### src/rtl/instr_fetch_queue.sv
`default_nettype none
// ============================================================================
//  Module   : instr_fetch_queue
//  Purpose  : Sequential instruction prefetcher with DEPTH-entry queue,
//             valid/ready decoder interface, redirect flush and done flag.
//  Revision : 1.0  initial release
// ============================================================================
module instr_fetch_queue #(
    parameter int                ADDR_W   = 5,
    parameter int                DATA_W   = 32,
    parameter int                DEPTH    = 4,
    parameter logic [ADDR_W-1:0] RESET_PC = '0
) (
    input  logic              clk,
    input  logic              rst_n,
    input  logic              run,
    input  logic [ADDR_W-1:0] prog_len,
    output logic              imem_req,
    output logic [ADDR_W-1:0] imem_addr,
    input  logic [DATA_W-1:0] imem_rdata,
    output logic              out_valid,
    input  logic              out_ready,
    output logic [DATA_W-1:0] out_instr,
    output logic [ADDR_W-1:0] out_pc,
    input  logic              redirect,
    input  logic [ADDR_W-1:0] redirect_pc,
    output logic              done
);

    localparam int PTR_W = $clog2(DEPTH);
    localparam int CNT_W = PTR_W + 1;
    localparam int OCC_W = CNT_W + 1;

    logic [ADDR_W-1:0] r_pc;
    logic [CNT_W-1:0]  r_count;
    logic              r_inflight;
    logic [ADDR_W-1:0] r_infl_pc;
    logic [PTR_W-1:0]  r_wr_ptr;
    logic [PTR_W-1:0]  r_rd_ptr;
    logic              r_out_valid;
    logic              r_done;

    logic [DATA_W-1:0] r_instr_q [DEPTH];
    logic [ADDR_W-1:0] r_pc_q    [DEPTH];

    logic [OCC_W-1:0]  w_occupancy;
    logic              w_issue;
    logic              w_push;
    logic              w_pop;
    logic [CNT_W-1:0]  w_count_next;
    logic [ADDR_W-1:0] w_pc_next;
    logic              w_inflight_next;
    logic              w_done_next;

    // The in-flight word already owns a slot, so the queue can never overflow.
    assign w_occupancy = OCC_W'(r_count) + OCC_W'(r_inflight);
    assign w_issue     = rst_n & run & ~redirect & (r_pc < prog_len)
                       & (w_occupancy < OCC_W'(DEPTH));
    assign w_push      = r_inflight & ~redirect;
    assign w_pop       = r_out_valid & out_ready;

    always_comb begin
        w_count_next    = r_count + CNT_W'(w_push) - CNT_W'(w_pop);
        w_pc_next       = w_issue ? r_pc + ADDR_W'(1) : r_pc;
        w_inflight_next = w_issue;
        if (redirect) begin
            w_count_next = '0;
            w_pc_next    = redirect_pc;
        end
        w_done_next = (w_pc_next >= prog_len) && (w_count_next == '0) && !w_inflight_next;
    end

    always_ff @(posedge clk or negedge rst_n) begin
        if (!rst_n) begin
            r_pc        <= RESET_PC;
            r_count     <= '0;
            r_inflight  <= 1'b0;
            r_infl_pc   <= '0;
            r_wr_ptr    <= '0;
            r_rd_ptr    <= '0;
            r_out_valid <= 1'b0;
            r_done      <= 1'b0;
        end else begin
            r_pc        <= w_pc_next;
            r_count     <= w_count_next;
            r_inflight  <= w_inflight_next;
            r_out_valid <= (w_count_next != '0);
            r_done      <= w_done_next;
            if (w_issue) begin
                r_infl_pc <= r_pc;
            end
            if (redirect) begin
                r_wr_ptr <= '0;
                r_rd_ptr <= '0;
            end else begin
                if (w_push) begin
                    r_wr_ptr <= r_wr_ptr + PTR_W'(1);
                end
                if (w_pop) begin
                    r_rd_ptr <= r_rd_ptr + PTR_W'(1);
                end
            end
        end
    end

    // Payload storage needs no reset: entries are only visible through out_valid.
    always_ff @(posedge clk) begin
        if (w_push) begin
            r_instr_q[r_wr_ptr] <= imem_rdata;
            r_pc_q[r_wr_ptr]    <= r_infl_pc;
        end
    end

    assign imem_req  = w_issue;
    assign imem_addr = r_pc;
    assign out_valid = r_out_valid;
    assign out_instr = r_out_valid ? r_instr_q[r_rd_ptr] : '0;
    assign out_pc    = r_out_valid ? r_pc_q[r_rd_ptr]    : '0;
    assign done      = r_done;

endmodule
`default_nettype wire

### config.mk
export PLATFORM = asap7
export DESIGN_NAME = instr_fetch_queue
export DESIGN_NICKNAME = d
export VERILOG_FILES = /design/src/rtl/instr_fetch_queue.sv
export SDC_FILE = /design/constraint.sdc
export NUM_CORES = 1
export LEC_CHECK = 0
export ABC_AREA = 1
export ABC_CLOCK_PERIOD_IN_PS = 420
export BUFFER_PORTS_ARGS = -buffer_cell BUFx2_ASAP7_75t_R
export CAP_MARGIN = 25
export CORE_ASPECT_RATIO = 0.75
export CORE_MARGIN = 1
export CORE_UTILIZATION = 40
export CORNER = TC
export CTS_BUF_LIST = BUFx4_ASAP7_75t_R BUFx8_ASAP7_75t_R
export DETAILED_ROUTE_END_ITERATION = 7
export PLACE_DENSITY_LB_ADDON = 0.15
export SLEW_MARGIN = 0
export SYNTH_ARGS = -nofsm -noshare
export SYNTH_HDL_FRONTEND = slang
export SYNTH_SLANG_ARGS = --single-unit
### constraint.sdc
# times in ps, capacitances in fF
create_clock -name clk -period 420 [get_ports clk]
set_clock_uncertainty 15 [all_clocks]
set_input_delay 84 -clock clk [delete_from_list [all_inputs] [get_ports clk]]
set_output_delay 84 -clock clk [all_outputs]
set_load 5 [all_outputs]
==> run_results.csv, run 1 <==
group,metric,value,unit
run_status,status,"finished, final reports clean",
global_routing,grt_pass1_wl,3.42,mm
drt,vias_per_cell,7.03,
global_routing,grt_max_degree,78,
setup_path,crit_path_cell_trace,"INVx3, BUFx6f, AO21x1, AO21x1, AOI21x1, BUFx3",
floorplanning,die_w,21.2,microns
flow_run,max-cap-violations,0,
timing,setup_viol,0,
timing,tns,0,ps
setup_path,slowest_stage,"DFFASRHQNx1",
clocking,clk_latency,80,ps
place,port_buffers,91,
power,power.density,14200,nW/um^2
timing,relSlewSlack,52.3,%
drt,post-route-drc-count,0,
setup_path,endpoint_kind,"output pin",
logic_synthesis,synthTopCellsByArea,"DFFHQNx1 (39%), AO21x1 (24%), NOR2x1 (13%)",
logic_synthesis,ys_async_sr_fraction,11.9,%
clocking,htree_levels,4,
power,p_leak,0.106,uW
clocking,clkTransAtPathRegs,19,ps
global_routing,grt_pass1_vias,6815,
timing,hold_viol,0,
logic_synthesis,ys_top_cells_by_count,"AO21x1 (304), NOR2x1 (168), DFFHQNx1 (148)",
floorplanning,ios,92,
timing,fmax,2430,MHz
logic_synthesis,synthCells,843,
place,gp_congestion,0.520,
floorplanning,start_util,41.1,%
logic_synthesis,ys_ff_latch,168,
timing,fin_crit_sh,97.9,%
setup_path,cpMostUsedCell,"AO21x1",
logic_synthesis,ys_seq_area_share,46.0,%
logic_synthesis,yosysWarnings,1,
timing,rsz0062_at_grt,"true",
worst_hold_path,min_path_type,"in -> async",
drt,final_antenna_net_count,0,
setup_path,critPathKind,"reg -> out",
clocking,cts_sinks,168,
power,power,1770,uW
global_routing,overflow,0,
drt,first_pass_iters,3,
floorplanning,rows,52,
drt,wl_per_cell,2.16,microns
power,peakVddDrop,3.85,mV
drt,vias,7394,
final_layout,antenna_cells,0,
floorplanning,die_area,347,sq um
logic_synthesis,yosysMostFrequentCell,"AO21x1",
logic_synthesis,yosysTopAreaCell,"DFFHQNx1",
place,dp_hpwl,1.30,mm
floorplanning,dieHeight,16.4,microns
final_layout,synthToLayoutAreaGrowth,12.9,%
clocking,cts_tree,"built",
final_layout,nets,983,
setup_path,arrival,312,ps
timing,worstMarginPinSlew,152,ps
floorplanning,fp.coreArea,268,sq um
timing,slew_violations,0,
logic_synthesis,syn-cell-area,110,sq um
logic_synthesis,synth.avg_cell_area,0.131,sq um
logic_synthesis,yosysTopAreaCellShare,39.1,%
final_layout,drive_above_1_share,18.0,%
logic_synthesis,ys.flop_type,"DFFHQNx1",
clocking,cts_buffers,17,
setup_path,crit_required,321,ps
timing,layout_min_cycle_time,411,ps
setup_path,critPathMaxStageDelay,76,ps
clocking,cts_buffer_depth,2,
global_routing,grt_usage,7.70,%
setup_path,start_kind,"flip-flop",
drt,postRouteWirelength,2.27,mm
drt,drtIter0Drc,175,
clocking,clockRootBuffer,"BUFx4",
setup_path,worst-path-max-fanout,18,
logic_synthesis,yosys.cell_types.count,29,
## state kept, by name (all words and copies together) (netlist names)
name        flops
done            1
imem_addr       5
out_valid       1
r_count         3
r_infl_pc       5
r_inflight      1
r_instr_q     128
r_pc_q         20
r_rd_ptr        2
r_wr_ptr        2
## critical path, delay by kind of cell (launching register included)
| family | cells | cell delay [ps] |
|---|---|---|
| flops | 1 | 76 |
| buf+inv | 3 | 89 |
| compound gates | 3 | 65 |
## path summary, 6_finish.rpt
path	from	endpoint	slack, ps	depth (start not counted)
max	r_rd_ptr[0]$_DFFE_PN0P_	out_instr[5]	9	6
max in group asynchronous	rst_n	r_rd_ptr[0]$_DFFE_PN0P_	353	2
max reg2reg	r_inflight$_DFF_PN0_	done$_DFF_PN0_	59	10
min reg2reg	r_instr_q[3][11]$_DFFE_PP_	r_instr_q[3][11]$_DFFE_PP_	56	2
min	rst_n	imem_addr[3]$_DFF_PN0_	9	2
min in group clk	redirect_pc[1]	imem_addr[1]$_DFF_PN0_	10	3
## cell type report
type / count / area [sq um]
Timing Repair Buffer: 119 / 10.8
Inverter: 27 / 1.27
Tie cell: 20 / 0.875
Multi-Input combinational cell: 582 / 53.5
Clock buffer: 22 / 3.56
Clock inverter: 10 / 0.875
Sequential cell: 168 / 50.7
Tap cell: 104 / 3.03
Fill cell: 1422 / 144
## per-stage QoR
stage	cells	hold WS, ps	cell area (sq um)	util [%]	worst slack [ps]
after floorplan	862	47.8	111	-	31.1
after global placement	1011	55.7	118	44.0	24.7
after detailed placement	1011	55.5	118	44.0	23.6
after CTS	1045	6.41	123	45.7	-0.0176
after global routing	1052	3.96	125	46.5	-4.21
final	1052	8.61	125	46.5	8.80
## power by group
part,internal (uW),switching [uW],total (uW)
sequential,622,64.8,687
clock,172,177,349
combinational,344,394,738
total,1140,635,1770
## placed cells by master, fill, tap and decap left out, drive strengths merged
master and count:
AND2 4, AND3 9, AO21 304, AOI21 46
AOI211 1, AOI22 2, BUF 141, DFFASRHQN 20
DFFHQN 148, FA 1, INV 37, NAND2 22
NAND3 1, NOR2 170, NOR3 1, OA21 1
OAI21 9, OAI22 1, OR2 3, OR3 4
TIEHI 20, XNOR2 1, XOR2 2
## logic make-up (layout without fill, tap and decap cells)
group                    Yosys count  count (layout)  synth area share [%]
AO/OA/AOI/OAI                    364             364                  30.5
AND/OR/NAND/NOR                  214             214                  17.3
flip-flops                       168             168                  46.0
buffers and inverters             92             178                  5.55
XOR/XNOR                           3               3                 0.436
adder cells (fa/ha/maj)            1               1                 0.185
other                              1              20                0.0396
## timing repair
| item | in CTS | in global routing |
|---|---|---|
| hold buffers | 0 | 0 |
| gates cloned | 0 | 4 |
| endpoints found under the setup margin | 35 | 38 |
| setup buffers | 2 | 3 |
| pin swaps | 0 | 8 |
| resized for setup | 3 | 52 |
## routing by layer
| metal | vias to the layer above | share of wire [%] | wire length [microns] | GRT usage, % |
|---|---|---|---|---|
| M1 | 2992 | - | - | - |
| M2 | 4069 | 47 | 1070 | 19.3 |
| M3 | 271 | 44 | 999 | 14.1 |
| M4 | 62 | 6.8 | 155 | 2.83 |
| M5 | 0 | 2.0 | 45 | 1.49 |
| M6 | 0 | 0 | 0 | 0 |
| M7 | - | 0 | 0 | 0 |
No activity file was read; power rests on OpenSTA's default activity.
==> run 2, diff against run 1 <==
CORE_MARGIN = unset   (was 1)
RECOVER_POWER = 25   (was unset)
==> run_results.csv, run 2 (synthesized netlist as in run 1, its figures left out) <==
group,metric,value,unit
timing,rsz0062_at_grt,"true",
flow_run,max-cap-violations,0,
setup_path,endpoint_kind,"output pin",
timing,timing.hold.ws,10.2,ps
timing,setup_viol,0,
final_layout,n_fill_cell,1426,
global_routing,grt_usage,7.70,%
final_layout,drive_above_1_share,18.0,%
power,peakVddDrop,3.85,mV
power,power,1770,uW
clocking,clockRootBuffer,"BUFx4",
setup_path,critPathMaxStageDelay,76,ps
drt,final_antenna_net_count,0,
drt,vias,7394,
drt,vias_per_cell,7.03,
worst_hold_path,min_path_type,"in -> reg",
floorplanning,start_util,41.1,%
clocking,htree_levels,4,
setup_path,critPathTopFamily,"buffers and inverters",
power,seq_power_share,38.7,%
drt,post-route-drc-count,0,
drt,wl_per_cell,2.16,microns
clocking,cts_hold_buf,0,
floorplanning,dieHeight,16.4,microns
clocking,cts_buffer_depth,2,
setup_path,crit_required,321,ps
drt,wl_m3,999,microns
timing,relSlewSlack,53.3,%
final_layout,nets,983,
power,p_leak,0.106,uW
drt,wl_m4,156,microns
final_layout,antenna_cells,0,
final_layout,synthToLayoutAreaGrowth,12.8,%
power,power.density,14200,nW/um^2
drt,drtIter0Drc,175,
setup_path,r2r_cells,10,
timing,fin_crit_sh,97.9,%
clocking,cts_buffers,17,
place,dpl_cell_area,118,sq um
clocking,cts_tree,"built",
floorplanning,die_w,21.2,microns
setup_path,timing.critical_path.depth,6,
timing,fmax,2430,MHz
clocking,clkTransAtPathRegs,19,ps
place,dp_hpwl,1.30,mm
setup_path,path_buf_inv,3,
final_layout,fin_util,46.4,%
power,switching_share,35.8,%
global_routing,grt_max_degree,78,
final_layout,final_area,125,sq um
floorplanning,die_area,347,sq um
floorplanning,rows,52,
clocking,clk_latency,80,ps
timing,tns,0,ps
timing,worstMarginPinSlew,150,ps
final_layout,largest_reg_flops,128,
power,combinationalPowerShare,41.6,%
place,port_buffers,91,
clocking,cts_sinks,168,
setup_path,worst-path-max-fanout,18,
place,gp_congestion,0.520,
setup_path,crit_path_cell_trace,"INVx3, BUFx6f, AO21x1, AO21x1, AOI21x1, BUFx3",
global_routing,grt_pass1_vias,6815,
timing,layout_min_cycle_time,411,ps
floorplanning,fp.coreArea,268,sq um
setup_path,start_kind,"flip-flop",
setup_path,slowest_stage,"DFFASRHQNx1",
floorplanning,ios,92,
power,pwr-share-clk,19.7,%
final_layout,largestRegisters,"r_instr_q x128, r_pc_q x20",
timing,slew_violations,0,
final_layout,layout_commonest_cell,"AO21x1",
drt,wl_m2,1.07,mm
timing,hold_viol,0,
setup_path,arrival,312,ps
global_routing,grt_pass1_wl,3.42,mm
final_layout,top_register,"r_instr_q",
power,p_switching,635,uW
worst_hold_path,min_path_cells,3,
drt,postRouteWirelength,2.27,mm
power,internal_power,1140,uW
global_routing,overflow,0,
run_status,status,"finished, final reports clean",
setup_path,cpMostUsedCell,"AO21x1",
drt,first_pass_iters,3,
setup_path,critPathKind,"reg -> out",
final_layout,mostFrequentLayoutCells,"AO21x1 (304), NOR2x1 (168), DFFHQNx1 (148)",
[run 2: worst reg2reg max path, delay by kind of cell (launching register included)]
kind | cells | stage delay, ps
AOI/OAI and AO/OA | 3 | 53
xor gates and xnor gates | 2 | 75
adders and majority gates | 1 | 25
DFF | 1 | 78
and+or+nand+nor | 4 | 104
[run 2: routing by layer]
metal  GRT usage, %  vias up  share of wire [%]
M7                0        -                  0
M6                0        0                  0
M5             1.49        0                2.0
M4             2.83       62                6.9
M3             14.1      273                 44
M2             19.3     4067                 47
M1                -     2992                  -
[run 2: layout make-up]
class | count | area, sq um | share of cell area [%]
flip-flops and latches | 168 | 50.7 | 40.7
multi-input cells | 582 | 53.5 | 42.9
clock inverters | 10 | 0.875 | 0.702
tie cells | 20 | 0.875 | 0.702
inverters | 27 | 1.27 | 1.02
well taps | 104 | 3.03 | 2.43
clock buffers | 22 | 3.56 | 2.86
repair buffers | 119 | 10.8 | 8.66
[run 2: stage by stage]
step / cells / worst slack [ps]
global placement: 1011 / 24.7
finish: 1052 / 8.80
detailed placement: 1011 / 23.6
floorplan: 862 / 31.1
global route: 1052 / -4.21
CTS: 1045 / -0.0176
[run 2: final timing paths]
path | startpoint | to | slack (ps)
max in group asynchronous | rst_n | r_rd_ptr[0]$_DFFE_PN0P_ | 340
worst max-delay path | r_rd_ptr[0]$_DFFE_PN0P_ | out_instr[5] | 9
worst min-delay path | redirect_pc[1] | imem_addr[1]$_DFF_PN0_ | 10
min in group asynchronous | rst_n | imem_addr[3]$_DFF_PN0_ | 18
worst min register to register | r_instr_q[3][11]$_DFFE_PP_ | r_instr_q[3][11]$_DFFE_PP_ | 56
worst max register to register | r_inflight$_DFF_PN0_ | done$_DFF_PN0_ | 54
[run 2: power by group through the flow]
stage / logic (uW) / registers (uW) / clock network (uW)
2_1_floorplan: 563 / 697 / 0
5_1_grt: 774 / 692 / 369
6_report: 738 / 687 / 349
3_3_place_gp: 697 / 705 / 0
3_5_place_dp: 697 / 704 / 0
4_1_cts: 702 / 687 / 356
[run 2: repair_timing]
action,in CTS,in global routing
endpoints found under the setup margin,35,38
gates cloned,0,4
setup buffers,2,3
pin swaps,0,8
gates resized for setup,3,52
==> run 3, diff against run 2 <==
RECOVER_POWER = 100   (was 25)
SKIP_LAST_GASP = 1   (was unset)
==> run_results.csv, run 3 (synthesized netlist as in run 1, its figures left out) <==
group,metric,value,unit
floorplanning,fp.coreArea,268,sq um
timing,layout_min_cycle_time,411,ps
timing,relSlewSlack,53.5,%
floorplanning,dieHeight,16.4,microns
clocking,clockRootBuffer,"BUFx4",
setup_path,endpoint_kind,"output pin",
setup_path,start_kind,"flip-flop",
drt,final_antenna_net_count,0,
place,gp_congestion,0.520,
setup_path,crit_required,321,ps
power,power.density,14200,nW/um^2
drt,first_pass_iters,2,
clocking,cts_tree,"built",
clocking,cts_buffer_depth,2,
drt,wl_per_cell,2.16,microns
timing,fin_crit_sh,97.9,%
global_routing,overflow,0,
setup_path,critPathKind,"reg -> out",
final_layout,nets,983,
timing,fmax,2430,MHz
setup_path,arrival,312,ps
power,p_leak,0.106,uW
drt,vias_per_cell,7.01,
final_layout,drive_above_1_share,18.0,%
clocking,clkTransAtPathRegs,19,ps
clocking,cts_hold_buf,0,
final_layout,final_cells,1052,
run_status,status,"finished, final reports clean",
clocking,cts_sinks,168,
floorplanning,ios,92,
drt,wl_m2,1.08,mm
timing,hold_viol,0,
timing,rsz0062_at_grt,"true",
final_layout,antenna_cells,0,
timing,slew_violations,0,
place,dp_cells,1011,
final_layout,top_register,"r_instr_q",
drt,postRouteWirelength,2.27,mm
global_routing,grt_pass1_wl,3.42,mm
timing,worstMarginPinSlew,149,ps
floorplanning,rows,52,
worst_hold_path,min_path_type,"in -> reg",
final_layout,n_fill_cell,1426,
floorplanning,start_util,41.1,%
drt,wl_m4,152,microns
final_layout,synthToLayoutAreaGrowth,12.8,%
setup_path,worst-path-max-fanout,28,
place,dp_hpwl,1.30,mm
drt,vias,7376,
clocking,cts_buffers,17,
final_layout,mostFrequentLayoutCells,"AO21x1 (304), NOR2x1 (168), DFFHQNx1 (148)",
final_layout,largest_reg_flops,128,
clocking,clk_latency,80,ps
timing,setup_viol,0,
global_routing,grt_usage,7.70,%
global_routing,grt_pass1_vias,6815,
power,peakVddDrop,3.85,mV
flow_run,max-cap-violations,0,
final_layout,final_area,125,sq um
place,port_buffers,91,
floorplanning,die_w,21.2,microns
drt,drtIter0Drc,176,
drt,wl_m3,992,microns
final_layout,layout_commonest_cell,"AO21x1",
global_routing,grt_max_degree,78,
place,dpl_cell_area,118,sq um
timing,tns,0,ps
drt,post-route-drc-count,0,
floorplanning,die_area,347,sq um
final_layout,largestRegisters,"r_instr_q x128, r_pc_q x20",
clocking,htree_levels,4,
-- run 3: cell counts in the layout (fill, tap and decap cells not counted) --
Identical to the previous run, type by type.
-- run 3: final timing paths --
check / from / end / slack (ps) / cells after the start
max in group asynchronous: rst_n / r_rd_ptr[0]$_DFFE_PN0P_ / 340 / 2
min reg2reg: r_instr_q[3][11]$_DFFE_PP_ / r_instr_q[3][11]$_DFFE_PP_ / 56 / 2
min in group asynchronous: rst_n / imem_addr[3]$_DFF_PN0_ / 18 / 2
min: redirect_pc[1] / imem_addr[1]$_DFF_PN0_ / 10 / 3
max: r_rd_ptr[0]$_DFFE_PN0P_ / out_instr[13] / 9 / 5
max reg2reg: r_inflight$_DFF_PN0_ / done$_DFF_PN0_ / 54 / 10
-- run 3: metrics by stage --
stage,power [uW],utilization (%),hold WS [ps],worst slack (ps)
6_report,1770,46.4,10.1,8.65
5_1_grt,1840,46.4,5.36,-4.21
4_1_cts,1740,45.7,6.41,-0.0176
3_5_place_dp,1400,44.0,55.5,23.6
3_3_place_gp,1400,44.0,55.7,24.7
2_1_floorplan,1260,-,47.8,31.1
-- run 3: area by class of cell --
class                      instances  area, sq um  share of cell area (%)
clock buffer                      22         3.56                    2.86
multi-input combinational        582         53.5                    42.9
timing repair buffer             119         10.8                    8.66
tap                              104         3.03                    2.43
tie                               20        0.875                   0.702
clock inverter                    10        0.875                   0.702
sequential                       168         50.7                    40.7
inverter                          27         1.27                    1.02
-- run 3: where the power goes --
| group | internal, uW | total (uW) | switching [uW] |
|---|---|---|---|
| Clock | 172 | 349 | 177 |
| Sequential | 622 | 687 | 64.7 |
| Combinational | 344 | 737 | 394 |
| Total | 1140 | 1770 | 635 |
-- run 3: layer usage --
layer  GRT usage (%)  up-vias  share of wire, %
M5              1.49        0               2.0
M2              19.3     4036                48
M3              14.1      287                44
M6                 0        0                 0
M4              2.83       61               6.7
M1                 -     2992                 -
M7                 0        -                 0
-- run 3: timing repair --
item,4_1_cts,5_1_grt
endpoints found under the hold margin,0,0
pin swaps,0,5
gates cloned,0,4
setup endpoints to repair,35,38
setup buffers,2,3
gates resized for setup,3,52
-- run 3: worst max-delay path, stage by stage (launching register included) --
cell	delay (ps)
DFFASRHQNx1	78
INVx3	29
BUFx8	43
AO21x1	28
AOI21x1	12
BUFx2	35
